### src/rtl/mux5_rr_scheduler.sv
// Round-robin scheduler for the 3-bit 5:1 selector datapath.
// Grants one of five requesters at a time, with bounded dwell under contention.
module mux5_rr_scheduler #(
    parameter int DWELL = 4,
    parameter int CNT_W = 8
) (
    input  logic       CLOCK_50,
    input  logic       RESET_N,
    input  logic [4:0] REQ,
    output logic [4:0] GNT,
    output logic [2:0] SEL,
    output logic       BUSY,
    output logic [2:0] PTR
);

    typedef enum logic {
        IDLE  = 1'b0,
        GRANT = 1'b1
    } state_t;

    localparam logic [CNT_W-1:0] CNT_MAX = CNT_W'(DWELL - 1);

    state_t           state;
    logic [4:0]       gnt;
    logic [2:0]       sel;
    logic             busy;
    logic [2:0]       ptr;
    logic [CNT_W-1:0] cnt;

    logic [4:0]       others;
    logic             hold;
    logic [2:0]       arb_all;
    logic [2:0]       arb_oth;
    logic             do_grant;
    logic             go_idle;
    logic [2:0]       g_idx;

    // First set mask bit searching from start, wrapping 4 -> 0.
    function automatic logic [2:0] arb(input logic [4:0] mask,
                                       input logic [2:0] start);
        logic [2:0] idx;
        logic [2:0] pick;
        logic       found;
        idx   = start;
        pick  = start;
        found = 1'b0;
        for (int i = 0; i < 5; i++) begin
            if (!found && mask[idx]) begin
                pick  = idx;
                found = 1'b1;
            end
            idx = (idx == 3'd4) ? 3'd0 : idx + 3'd1;
        end
        return pick;
    endfunction

    function automatic logic [4:0] onehot(input logic [2:0] g);
        logic [4:0] v;
        v = 5'b00000;
        unique case (g)
            3'd0:    v = 5'b00001;
            3'd1:    v = 5'b00010;
            3'd2:    v = 5'b00100;
            3'd3:    v = 5'b01000;
            3'd4:    v = 5'b10000;
            default: v = 5'b00000;
        endcase
        return v;
    endfunction

    assign others  = REQ & ~gnt;
    assign hold    = |(REQ & gnt);
    assign arb_all = arb(REQ, ptr);
    assign arb_oth = arb(others, ptr);

    // Decide between regrant, preemption, idle return or holding.
    always_comb begin
        do_grant = 1'b0;
        go_idle  = 1'b0;
        g_idx    = arb_all;
        unique case (state)
            IDLE: begin
                do_grant = |REQ;
            end
            GRANT: begin
                if (!hold) begin
                    do_grant = |REQ;
                    go_idle  = ~|REQ;
                end else if (cnt == CNT_MAX && |others) begin
                    do_grant = 1'b1;
                    g_idx    = arb_oth;
                end
            end
            default: begin
                go_idle = 1'b1;
            end
        endcase
    end

    // Grant state machine with registered outputs.
    always_ff @(posedge CLOCK_50 or negedge RESET_N) begin
        if (!RESET_N) begin
            state <= IDLE;
            gnt   <= 5'b00000;
            sel   <= 3'd0;
            busy  <= 1'b0;
            ptr   <= 3'd0;
            cnt   <= '0;
        end else if (do_grant) begin
            state <= GRANT;
            gnt   <= onehot(g_idx);
            sel   <= g_idx;
            busy  <= 1'b1;
            ptr   <= (g_idx == 3'd4) ? 3'd0 : g_idx + 3'd1;
            cnt   <= '0;
        end else if (go_idle) begin
            state <= IDLE;
            gnt   <= 5'b00000;
            busy  <= 1'b0;
        end else if (state == GRANT && cnt != CNT_MAX) begin
            cnt <= cnt + 1'b1;
        end
    end

    assign GNT  = gnt;
    assign SEL  = sel;
    assign BUSY = busy;
    assign PTR  = ptr;

endmodule

### config.mk
export PLATFORM = ihp-sg13g2
export DESIGN_NAME = mux5_rr_scheduler
export DESIGN_NICKNAME = d
export VERILOG_FILES = /design/src/rtl/mux5_rr_scheduler.sv
export SDC_FILE = /design/constraint.sdc
export NUM_CORES = 1
export LEC_CHECK = 0
export BUFFER_PORTS_ARGS = -buffer_cell sg13g2_buf_2
export CAP_MARGIN = 20
export CORE_ASPECT_RATIO = 1.75
export CORE_MARGIN = 20
export CORE_UTILIZATION = 45
export DETAILED_ROUTE_END_ITERATION = 12
export PLACE_DENSITY = 0.68
export SKIP_LAST_GASP = 1
export SYNTH_ARGS = -nofsm -noshare
export SYNTH_HDL_FRONTEND = slang
export SYNTH_SLANG_ARGS = --single-unit
### constraint.sdc
create_clock -name CLOCK_50 -period 5.2 [get_ports CLOCK_50]
set_input_delay 0.52 -clock CLOCK_50 [delete_from_list [all_inputs] [get_ports CLOCK_50]]
set_output_delay 0.52 -clock CLOCK_50 [all_outputs]
set_load 0.02 [all_outputs]
# ---- Word level (Yosys, flattened, before mapping)
# Index checks and enable logic that the tools add are counted.
dict set report word_totals {
  output_inout_bits 12
  memories 0
  elab_cells 114
  latch_bits 0
  rom_bits 0
  regBits 20
  in_bits 7
  ram_bits 0
}
dict set report op_classes {
  muxes 57
  multipliers 0
  reduce_logical 26
  div 0
  shifts 0
  n_eq_ne 11
  n_bitwise 4
  addsub 6
  n_lt_le_gt_ge 5
}
# op count
set op_table {}
lappend op_table {{3-bit 2-to-1 mux} 16}
lappend op_table {{1-bit binary-select mux with 3-bit select} 10}
lappend op_table {{5-bit case mux with 5 select lines} 1}
lappend op_table {{1-bit 2-to-1 mux} 24}
lappend op_table {{8-bit 2-to-1 mux} 3}
lappend op_table {{3-bit by 4-bit less-than comparator with 1-bit output (second input constant)} 5}
lappend op_table {{3-bit by 1-bit adder with 3-bit output (second input constant)} 5}
lappend op_table {{3-bit == test (second input constant)} 5}
lappend op_table {{5-bit OR reduction} 3}
lappend op_table {{5-bit bitwise AND} 2}
lappend op_table {{1-bit logical AND} 10}
lappend op_table {{5-bit 2-to-1 mux} 2}
lappend op_table {{1-bit zero test} 9}
lappend op_table {{8-bit by 1-bit adder with 8-bit output (second input constant)} 1}
lappend op_table {{8-bit by 2-bit == test with 1-bit output (second input constant)} 1}
lappend op_table {{8-bit by 2-bit inequality test with 1-bit output (second input constant)} 1}
lappend op_table {{3-bit by 2-bit == test with 1-bit output (second input constant)} 2}
lappend op_table {{5-bit inverter} 1}
lappend op_table {{2-bit nonzero test} 2}
lappend op_table {{3-bit by 1-bit == test with 1-bit output (second input constant)} 1}
lappend op_table {{3-bit zero test} 1}
lappend op_table {{2-bit inequality test (second input constant)} 1}
lappend op_table {{1-bit case mux with 2 select lines} 1}
lappend op_table {{2-bit AND reduction} 1}
lappend op_table {{1-bit inverter} 1}

# ---- Longest topological paths before layout
# Gate-level depths: netlist (run 1).
dict set report logic_depth {
  depth_word 23
  depth_mapped 13
  ltp_nobuf 10
}

# ---- Worst setup path after synthesis (run 1)
# No wires, ideal clock.
dict set report synth_path {
  path_type {input -> register}
  start {input port REQ[2]}
  end {register ptr[2], in the netlist PTR[2]}
  path_slack_ns 3.080
  t_arrival_ns 1.992
  path_buffers 2
  setup_ns 0.128
  stages 12
  t_required_ns 5.072
  cell_sequence {buf_2 > inv_1 > a22oi_1 > or2_1 > buf_1 > a221oi_1 > nand3_1 > and2_1 > a221oi_1 > nor3_1 > nand3b_1 > a22oi_1}
}
dict set report synth_via {
  elab_chain_len 21
  elab_cells_between_ends 67
  cone_classes {add/sub: 1; eq/ne: 1; mux: 43; bitwise: 2; reduce/logical: 20}
}
# item line
set synth_lines {}
lappend synth_lines {{start: declaration} 9} ;# input logic [4:0] REQ,
lappend synth_lines {{5-bit bitwise AND} 71} ;# assign others = REQ & ~gnt;
lappend synth_lines {{1-bit binary-select mux with 3-bit select} 48} ;# if (!found && mask[idx]) begin
lappend synth_lines {{1-bit 2-to-1 mux (not written as such)} 48}
lappend synth_lines {{1-bit 2-to-1 mux} 48}
lappend synth_lines {{1-bit zero test} 48}
lappend synth_lines {{1-bit logical AND} 48}
lappend synth_lines {{1-bit 2-to-1 mux} 48}
lappend synth_lines {{1-bit zero test} 48}
lappend synth_lines {{[... 5 more ...]} -}
lappend synth_lines {{1-bit zero test} 48}
lappend synth_lines {{1-bit logical AND} 48}
lappend synth_lines {{3-bit 2-to-1 mux} 48}
lappend synth_lines {{3-bit 2-to-1 mux} 89} ;# end else if (cnt == CNT_MAX && |others) begin
lappend synth_lines {{3-bit 2-to-1 mux} 86} ;# if (!hold) begin
lappend synth_lines {{3-bit 2-to-1 mux} 81} ;# unique case (state)
lappend synth_lines {{3-bit by 1-bit adder with 3-bit output or 3-bit == test (tied branches)} 114} ;# ptr <= (g_idx == 3'd4) ? 3'd0 : g_idx + 3'd1;
lappend synth_lines {{3-bit 2-to-1 mux} 114}
lappend synth_lines {{end signal: assignment} 114}
lappend synth_lines {{end: declaration} 27} ;# logic [2:0] ptr;
# Several ways; a longest one is shown, not always the timed one. The select of a mux whose other input is x is not followed.
# A chain may end at the register's enable or synchronous reset.

# ---- Worst setup path after layout (run 1)
dict set report layout_path {
  start {register ptr[1], in the netlist PTR[1]}
  end {register ptr[2], in the netlist PTR[2]}
}
dict set report layout_via {
  elab_chain_len 20
  elab_cells_between_ends 70
  cone_classes {add/sub: 5; eq/ne: 5; mux: 44; reduce/logical: 16}
}
# item line
set layout_lines {}
lappend layout_lines {{parallel branches: the longest is 17 deep, another holds 3-bit by 1-bit adder with 3-bit output} -}
lappend layout_lines {{3-bit 2-to-1 mux (*)} 81}
lappend layout_lines {{3-bit by 1-bit adder with 3-bit output or 3-bit == test (tied branches)} 114}
lappend layout_lines {{3-bit 2-to-1 mux (*)} 114}
# Every way passes the cells marked *. The select of a mux whose other input is x is not followed.

==> results of run 1 <==
## sequential cells by signal, summed over array words and instances, names as in the netlist
name / cells
BUSY: 1
PTR: 3
SEL: 3
GNT: 5
cnt: 8
## cell type report
class	instances	area (um^2)	share of cell area, %
repair buffers	48	381	8.26
flip-flops and latches	20	980	21.2
clock buffers	5	72.6	1.57
inverters	13	72.6	1.57
multi-input cells	304	3110	67.4
## worst max path at each step
stage          startpoint      to  slack [ns]
6_report           PTR[1]  PTR[2]        2.35
2_1_floorplan      REQ[2]  PTR[2]        3.08
4_1_cts            PTR[1]  PTR[2]        2.39
5_1_grt            PTR[1]  PTR[2]        2.04
3_5_place_dp       PTR[1]  PTR[2]        2.40
3_3_place_gp       PTR[1]  PTR[2]        2.54
## through the flow
| step | instance area, um^2 | util, % | total power, mW | setup slack, ns |
|---|---|---|---|---|
| 6_report | 4610 | 47.6 | 1.40 | 2.35 |
| 5_1_grt | 4610 | 47.6 | 1.52 | 2.04 |
| 4_1_cts | 4610 | 47.6 | 1.39 | 2.39 |
| 3_5_place_dp | 4540 | 46.9 | 1.32 | 2.40 |
| 3_3_place_gp | 4540 | 46.9 | 1.30 | 2.54 |
| 2_1_floorplan | 4500 | - | 1.12 | 3.08 |
## cells by family after synthesis
family,Yosys count,share of synthesized area [%]
AOI/OAI and AO/OA,111,25.2
DFF,20,21.8
muxes,15,7.37
and+or+nand+nor,174,35.1
xor gates and xnor gates,4,1.29
buffers and inverters,37,9.23
## synthesized netlist by cell type
cell type	n	share of area [%]
and2_1	13	2.6
a221oi_1	12	3.9
nand4_1	3	0.73
nand3_1	17	3.4
nor2b_1	15	3.0
mux2_1	12	4.8
o21ai_1	43	8.7
buf_1	7	1.1
nand3b_1	6	1.7
or2_1	9	1.8
mux4_1	3	2.5
inv_1	12	1.5
dfrbpq_1	20	22
nor3_1	13	2.6
a21o_1	10	2.8
xnor2_1	4	1.3
buf_4	4	1.3
nor2_2	1	0.24
buf_8	3	1.6
a22oi_1	15	3.6
or3_2	1	0.32
buf_16	2	2.0
nor3_2	1	0.36
a21oi_1	31	6.2
or3_1	4	1.1
nor2_1	29	4.7
nor4_1	5	1.2
nand2_1	28	4.5
or4_1	3	0.97
inv_2	1	0.16
nand2b_1	19	3.8
and3_1	7	2.0
buf_2	8	1.6
## per-layer routing
metal | part of all wire [%] | GRT usage, % | vias up | wire length, um
Metal2 | 56 | 26.5 | 1360 | 6370
Metal5 | 0 | 0 | - | 0
Metal1 | - | - | 1385 | -
Metal4 | 15 | 1.47 | 0 | 1660
Metal3 | 29 | 7.53 | 234 | 3290
## power by group through the flow
| stage | sequential (mW) | clock [mW] | combinational [mW] |
|---|---|---|---|
| floorplan | 0.321 | 0 | 0.803 |
| global placement | 0.313 | 0 | 0.988 |
| detailed placement | 0.313 | 0 | 1.00 |
| CTS | 0.310 | 0.0720 | 1.01 |
| global route | 0.315 | 0.0770 | 1.12 |
| finish | 0.311 | 0.0700 | 1.02 |
## critical path, cell delays in order, from the launching register on
cell      delay [ns]
dfrbpq_1        0.25
buf_1           0.20
buf_1           0.20
buf_1           0.21
buf_1           0.19
mux2_1          0.20
a22oi_1         0.29
a21oi_1         0.19
o21ai_1         0.13
o21ai_1         0.08
a221oi_1        0.39
nor3_1          0.16
nand3b_1        0.13
a22oi_1         0.09
==> results by group, run 1 <==
STA
  • F_max: 351 MHz
  • RSZ-0062 raised after global routing: no
  • Pins Over Slew Limit: 0
  • Period utilisation layout: 54.8%
  • Clk_skew: 0.00418 ns
  • Max-fanout violation count: 0
  • Min Hold Slack: about 0.31 ns
  • Final setup viols: 0
  • Slew @ Worst Pin: 0.563 ns
  • Final Hold Vio Count: 0
  • Tmin final: 2.85 ns
  • Slew headroom: 77.5%
  • Setup TNS: 0 ns

Drt
  • Drt via density: 7.64
  • TritonRoute pass-1 iters: 4
  • Antenna Nets Post-Route: 0
  • DR vias: around 3000
  • Final WL: 11.3 mm
  • Remaining DRCs: 0
  • Routed length per instance: about 29 um
  • Initial drt markers: between 200 and 300

Logic synthesis
  • Cells after Synth: 361
  • Cell Area, Synth: 0.00450 mm^2
  • Ys Warns: 1
  • Number of synthesized register bits: 20
  • Syn avg cell area: 12.5 um^2
  • Register area share after synthesis: a little over a fifth
  • Yosys cell types: 33
  • Syn nets: 368

Floorplanning
  • Tap cell count: 0
  • Core Region: 0.00969 mm^2
  • Die height: 172 um
  • # IOs: 19
  • Die area: 0.0199 mm^2
  • Starting Density: 46.5%
  • Die X: 116 um
  • Row count: 34

Pwr
  • Cell leakage power: 324 nW
  • Power share of the clock group: 5.0%
  • Sequential share of power: 22.2%
  • Power share of the combinational group: 72.9%
  • Worst VDD drop: 2230 uV
  • PD cells: 304 mW/mm^2
  • Sw Pwr: 0.689 mW
  • Switching Share: between 40% and 50%
  • Internal: 0.713 mW

Clock network
  • Clk root buf: buf_4
  • Worst-path clk slew: 0.04 ns
  • Post-CTS setup buffer count: 0
  • CTS resizes: 0
  • Hold buffer count at cts: 0
  • CTS H-tree depth: 2
  • CTS Buffer Depth: 2
  • CTS tree: built
  • Insertion delay to the later sink of the worst-skew pair: 0.19 ns
  • Clock Sink Count: 20
  • TritonCTS buffer count: 5

Layout
  • Layout area overhead: 2.46%
  • Filler cells: 645
  • Share of layout cells above drive strength 1: about 6.9%
  • Most frequent cells in the layout: 43 x o21ai_1, 31 x a21oi_1, 30 x buf_1
  • Diode count: 0
  • Nets: 399
  • Cell Count, Final, Fillers Out: 390
  • Most common cell after layout, fill and taps aside: o21ai_1

Global routing
  • Pin count of the biggest net entering global routing: 9
  • Gr usage total: 8.04%
  • Total gr overflow: 0
  • Vias in the first global route: around 2600
  • First-pass GRT wire length: ~18 mm
  • Antenna violations before repair: 0

Worst hold path
  • Worst hold stages: 2
  • Hold Path End: cnt[2]
  • Hold_sp: cnt[2]
  • Min-delay worst type: reg2reg

Critical path
  • WP data required: 5.25 ns
  • R2R cell count: 13
  • Reg2reg setup slack: 2.35 ns
  • CP Launch Type: flip-flop
  • Reg-to-Reg Start: PTR[1]
  • Worst Setup End Kind: flip-flop
  • Crit Path Max Fanout: 8
  • Setup CP Type: reg2reg
  • Crit path DAT: 2.90 ns
  • RR Endpoint: PTR[2]

Placed design
  • Hpwl dp: 9.33 mm
  • Placed cells: 385
  • Port Buffers: 18
  • Final GP Congestion: 0.475

Run status
  • Status: complete, no violations

Job
  • # Max-Cap Violations: 0
(Power assumes the default switching activity.)
==> run 2, diff against run 1 <==
- ABC_AREA: unset -> 1
- PLACE_DENSITY: 0.68 -> 0.71
- clock period: 5.2 -> 2.3 ns (I/O delays scaled with it)
==> results by group, run 2 <==
Logic synthesis
  • Yosys top cell area share: 25.2% (+3.4 points)
  • Yosys top cell by area: nand2_1
  • Register area share after synthesis: 24.1% (+2.3 points)
  • Syn avg cell area: 10.3 um^2 (-17%)
  • Area contributors post-synth: nand2_1 25%, dfrbpq_1 24%, nand3_1 10%
  • Dominant synthesized flop cell: dfrbpq_1
  • Yosys cell types: 24 (-27%)
  • Ys Warns: 1 (unchanged)
  • Syn nets: 401 (+9.0%)
  • Commonest cells in the synthesized netlist: 141 x nand2_1, 51 x nor2_1, 45 x nand3_1
  • Cell Area, Synth: 0.00406 mm^2 (-9.8%)
  • Number of synthesized register bits: 20 (unchanged)
  • Most numerous cell in the Yosys netlist: nand2_1
  • Cells after Synth: 394 (+9.1%)

Global routing
  • Vias in the first global route: 2373 (-9.3%)
  • Antenna violations before repair: 0 (unchanged)
  • Total gr overflow: 0 (unchanged)
  • First-pass GRT wire length: 14.8 mm (-16%)
  • Gr usage total: 7.19% (-0.85 points)
  • Pin count of the biggest net entering global routing: 9 (unchanged)

Drt
  • Antenna Nets Post-Route: 0 (unchanged)
  • DR vias: 2574 (-14%)
  • WL Metal2: 5.34 mm (-16%)
  • Initial drt markers: 242 (-11%)
  • Final WL: 9.35 mm (-17%)
  • Drt via density: 6.04 (-21%)
  • Remaining DRCs: 0 (unchanged)
  • Routed wl Metal4: 1.01 mm (-39%)
  • Routed Metal3 length: 2.99 mm (-9.3%)
  • Routed length per instance: 21.9 um (-24%)
  • TritonRoute pass-1 iters: 4 (unchanged)

STA
  • RSZ-0062 raised after global routing: no
  • Final setup viols: 0 (unchanged)
  • Max-fanout violation count: 0 (unchanged)
  • Period utilisation layout: 89.7% (+35 points)
  • Setup TNS: 0 ns (unchanged)
  • PnR worst setup slack: 0.237 ns (-2.11 ns)
  • F_max: 485 MHz (+38%)
  • Slew headroom: 89.4% (+12 points)
  • Slew @ Worst Pin: 0.266 ns (-0.297 ns)
  • Clk_skew: 0.00343 ns (-0.000746 ns)
  • Tmin final: 2.06 ns (-0.786 ns)
  • Pins Over Slew Limit: 0 (unchanged)
  • Final Hold Vio Count: 0 (unchanged)

Layout
  • Filler cells: 570 (-12%)
  • Final Util: 49.8% (+2.2 points)
  • Multi-input gate area: 0.00273 mm^2 (-12%)
  • Sequential Area: 983 um^2 (+0.37%)
  • Most flop-heavy register: cnt
  • Share of layout cells above drive strength 1: 14.6% (+7.6 points)
  • Most common cell after layout, fill and taps aside: nand2_1
  • Nets: 435 (+9.0%)
  • Most frequent cells in the layout: 140 x nand2_1, 50 x nor2_1, 45 x nand3_1
  • Largest register FFs: 8 (unchanged)
  • Layout area overhead: 5.98%
  • Diode count: 0 (unchanged)

Floorplanning
  • Row count: 32 (-5.9%)
  • Die area: 0.0185 mm^2 (-7.0%)
  • Die X: 112 um (-3.3%)
  • Die height: 166 um (-3.8%)
  • Core Region: 0.00865 mm^2 (-11%)
  • Starting Density: 47.0% (+0.48 points)
  • # IOs: 19 (unchanged)
  • Tap cell count: 0 (unchanged)

Critical path
  • Reg-to-Reg Start: PTR[0]
  • Setup CP Type: reg2reg
  • Crit Path Max Fanout: 7 (-1)
  • CP Launch Point: PTR[0]
  • Crit path DAT: 2.11 ns (-0.79 ns)
  • WP data required: 2.35 ns (-2.90 ns)
  • RR Endpoint: GNT[4]
  • Reg2reg setup slack: 0.24 ns (-2.11 ns)
  • CP Launch Type: flip-flop
  • Worst Setup End Kind: flip-flop
  • R2R cell count: 18 (+5)

Clock network
  • Clock Sink Count: 20 (unchanged)
  • Clk root buf: buf_4
  • Post-CTS setup buffer count: 0 (unchanged)
  • CTS Buffer Depth: 2 (unchanged)
  • Insertion delay to the later sink of the worst-skew pair: 0.19 ns (about the same)
  • CTS H-tree depth: 2 (unchanged)
  • TritonCTS buffer count: 5 (unchanged)
  • Worst-path clk slew: 0.04 ns (about the same)
  • CTS tree: built

Placed design
  • Hpwl dp: 8.08 mm (-13%)
  • Place WS: 0.210 ns (-2.19 ns)
  • Port Buffers: 18 (unchanged)
  • Final GP Congestion: 0.484 (+1.9%)

Job
  • # Max-Cap Violations: 0 (unchanged)

Run status
  • Status: complete, no violations

Worst hold path
  • Min-delay worst type: in2async
-- run 2: kinds of logic after synthesis --
group,count (synthesis),share of synthesized area (%)
AND/OR/NAND/NOR,290,57.7
XOR/XNOR,2,0.714
buffers and inverters,45,8.88
AO/OA/AOI/OAI,37,8.57
flip-flops,20,24.1
-- run 2: worst max-delay path, stage by stage (launching register included) --
cell and delay (ns):
dfrbpq_2 0.24, buf_1 0.13, nor2_2 0.09, nor2_2 0.11, nand2_2 0.12, nand2_2 0.07, buf_1 0.15, a21oi_1 0.06
nand2_1 0.06, nand3_1 0.14, nor2_2 0.10, nand2_2 0.10, nor2_1 0.07, nor2_1 0.04, nand2_1 0.05, nand2_1 0.12
nor2_1 0.12, nand2b_1 0.10, o21ai_1 0.05
-- run 2: what timing repair did --
| action | 4_1_cts | 5_1_grt |
|---|---|---|
| hold endpoints to repair | 0 | 0 |
| resized for setup | 0 | 4 |
| hold buffers | 0 | 0 |
| setup endpoints to repair | 0 | 8 |
-- run 2: area by class of cell --
| class | count | share of cell area [%] |
|---|---|---|
| clock buffer | 5 | 1.68 |
| timing repair buffer | 31 | 6.02 |
| sequential | 20 | 22.8 |
| multi-input combinational | 329 | 63.4 |
| inverter | 41 | 6.07 |
-- run 2: how the worst max path moves through the flow --
stage                     depth (start not counted)     end  slack [ns]
after detailed placement                         15  cnt[7]        0.21
after global routing                             18  GNT[4]        0.01
after CTS                                        18  GNT[4]        0.19
final                                            18  GNT[4]        0.24
after floorplan                                  17  PTR[2]        0.61
after global placement                           15  cnt[5]        0.18
-- run 2: metrics by stage --
stage	area [um^2]	hold WS, ns	cells
6_report	4310	0.302	426
3_5_place_dp	4220	0.303	421
2_1_floorplan	4060	0.283	394
5_1_grt	4310	0.298	426
4_1_cts	4300	0.299	426
3_3_place_gp	4220	0.292	421
-- run 2: per-layer routing --
metal | GRT usage, % | part of all wire (%)
Metal4 | 0.458 | 11
Metal5 | 0 | 0.021
Metal2 | 22.1 | 57
Metal3 | 7.96 | 32
Power of run 2 is left out: the tool's default activity adds up to more than one toggle a clock period on the data nets, which glitch-free logic cannot reach.
==> run 3, diff against run 2 <==
- PLACE_DENSITY: 0.71 -> 0.68
- clock period: 2.3 -> 2.05 ns (I/O delays scaled with it)
==> results by group, run 3 (same netlist as run 2, synthesis figures left out) <==
Floorplanning
  • Die area: 0.0185 mm^2 (unchanged)
  • Core Region: 0.00865 mm^2 (unchanged)
  • Starting Density: 47.0% (unchanged)
  • Row count: 32 (unchanged)
  • Tap cell count: 0 (unchanged)
  • # IOs: 19 (unchanged)
  • Die height: 166 um (unchanged)
  • Die X: 112 um (unchanged)

Clock network
  • CTS tree: built
  • Worst-path clk slew: 0.04 ns (about the same)
  • Insertion delay to the later sink of the worst-skew pair: 0.18 ns (about the same)
  • CTS H-tree depth: 2 (unchanged)
  • TritonCTS buffer count: 5 (unchanged)
  • CTS Buffer Depth: 2 (unchanged)
  • Clk root buf: buf_4
  • Clock Sink Count: 20 (unchanged)

Global routing
  • Antenna violations before repair: 0 (unchanged)
  • Total gr overflow: 0 (unchanged)
  • First-pass GRT wire length: 15.6 mm (+5.4%)
  • Gr usage total: 7.62% (+0.43 points)
  • Pin count of the biggest net entering global routing: 9 (unchanged)
  • Vias in the first global route: 2392 (+0.80%)

Run status
  • Status: complete, no violations

Drt
  • Routed wl Metal4: 1.67 mm (+64%)
  • TritonRoute pass-1 iters: 5 (+1)
  • Routed length per instance: 22.5 um (+2.3%)
  • Initial drt markers: 273 (+13%)
  • Remaining DRCs: 0 (unchanged)
  • Routed Metal3 length: 3.33 mm (+11%)
  • Final WL: 10.8 mm (+16%)
  • DR vias: 2948 (+15%)
  • WL Metal2: 5.80 mm (+8.5%)
  • Drt via density: 6.13 (+1.4%)
  • Antenna Nets Post-Route: 0 (unchanged)

STA
  • F_max: 513 MHz (+5.9%)
  • PnR worst setup slack: 0.103 ns (-0.134 ns)
  • Tmin final: 1.95 ns (-0.116 ns)
  • Max-fanout violation count: 0 (unchanged)
  • Period utilisation layout: 95.0% (+5.3 points)
  • Final setup viols: 0 (unchanged)
  • Slew @ Worst Pin: 0.267 ns (+0.000557 ns)
  • Slew headroom: 89.4% (about the same)
  • Pins Over Slew Limit: 0 (unchanged)
  • Final Hold Vio Count: 0 (unchanged)
  • Clk_skew: 0.00133 ns (-0.00210 ns)

Critical path
  • WP data required: 2.10 ns (-0.25 ns)
  • CP Launch Point: PTR[0]
  • Crit Path Max Fanout: 8 (+1)
  • Crit path DAT: 2.00 ns (-0.11 ns)
  • Worst Setup End Kind: flip-flop
  • Reg-to-Reg Start: PTR[0]
  • Setup CP Type: reg2reg
  • CP Launch Type: flip-flop
  • R2R cell count: 20 (+2)

Layout
  • Nets: 490 (+13%)
  • Filler cells: 553 (-3.0%)
  • Finished Cell Area: 0.00487 mm^2 (+13%)
  • Most common cell after layout, fill and taps aside: nand2_1
  • Multi-input gate area: 0.00281 mm^2 (+2.9%)
  • Largest register FFs: 8 (unchanged)
  • Layout area overhead: 19.7%
  • Share of layout cells above drive strength 1: 19.3% (+4.8 points)
  • Most flop-heavy register: cnt
  • Diode count: 0 (unchanged)
  • Sequential Area: 983 um^2 (unchanged)
  • Most frequent cells in the layout: 130 x nand2_1, 57 x buf_1, 45 x nor2_1, 45 x nand3_1, 34 x inv_1

Placed design
  • Placed cell area: 0.00432 mm^2 (+2.2%)
  • Port Buffers: 18 (unchanged)
  • Final GP Congestion: 0.532 (+10%)
  • Hpwl dp: 8.59 mm (+6.3%)
  • Place WS: -0.0825 ns (-0.292 ns)

Job
  • # Max-Cap Violations: 0 (unchanged)

Worst hold path
  • Min-delay worst type: in2async
[run 3: cell types whose count changed in the layout (fill, tap and decap cells not counted), sizes merged]
cell and delta:
buf +55
[run 3: worst paths after layout]
kind / end / slack [ns]
min in group CLOCK_50: SEL[0] / 0.31
max in group asynchronous: cnt[3] / 1.51
worst max register to register: GNT[0] / 0.10
worst min register to register: SEL[0] / 0.31
worst max-delay path: GNT[0] / 0.10
worst min-delay path: cnt[7] / 0.24
[run 3: what timing repair did]
item	in CTS	in global routing
endpoints found under the hold margin	0	0
pin swaps	1	18
hold buffers	0	0
setup endpoints to repair	9	11
gates cloned	0	0
setup buffers	1	43
gates resized for setup	2	34
[run 3: metal layers]
metal   share of wire [%]  track usage [%]  up-vias
Metal1                  -                -     1441
Metal2                 54             23.1     1300
Metal3                 31             7.96      205
Metal5              0.065                0        -
Metal4                 15             1.45        2
[run 3: worst max-delay path, stage by stage (launching register included)]
cell	delay (ns)
dfrbpq_2	0.26
nor2_2	0.09
inv_1	0.05
nand2_2	0.09
nor2_2	0.14
buf_1	0.11
nand2_1	0.06
a21oi_2	0.07
nand2_1	0.06
nand2b_1	0.08
nand2_2	0.09
nor2_1	0.08
nor2_1	0.05
nand2_1	0.04
nand2_1	0.07
nand2_1	0.05
nand2_2	0.06
nand2_2	0.07
buf_1	0.11
nand2_1	0.06
o21ai_1	0.10
[run 3: final cells by class]
cell class,count,share of cell area (%)
multi-input cells,329,57.7
inverters,41,5.48
flip-flops and latches,20,20.2
repair buffers,86,15.1
clock buffers,5,1.49
[run 3: metrics by stage]
step,hold WS [ns],cells,TNS (ns),util [%]
floorplan,0.283,394,0,-
global placement,0.298,433,-0.0894,49.9
detailed placement,0.305,433,-0.324,49.9
CTS,0.241,439,0,50.9
global route,0.249,481,-0.277,56.3
finish,0.244,481,0,56.3
Power of run 3 is left out for the same reason.
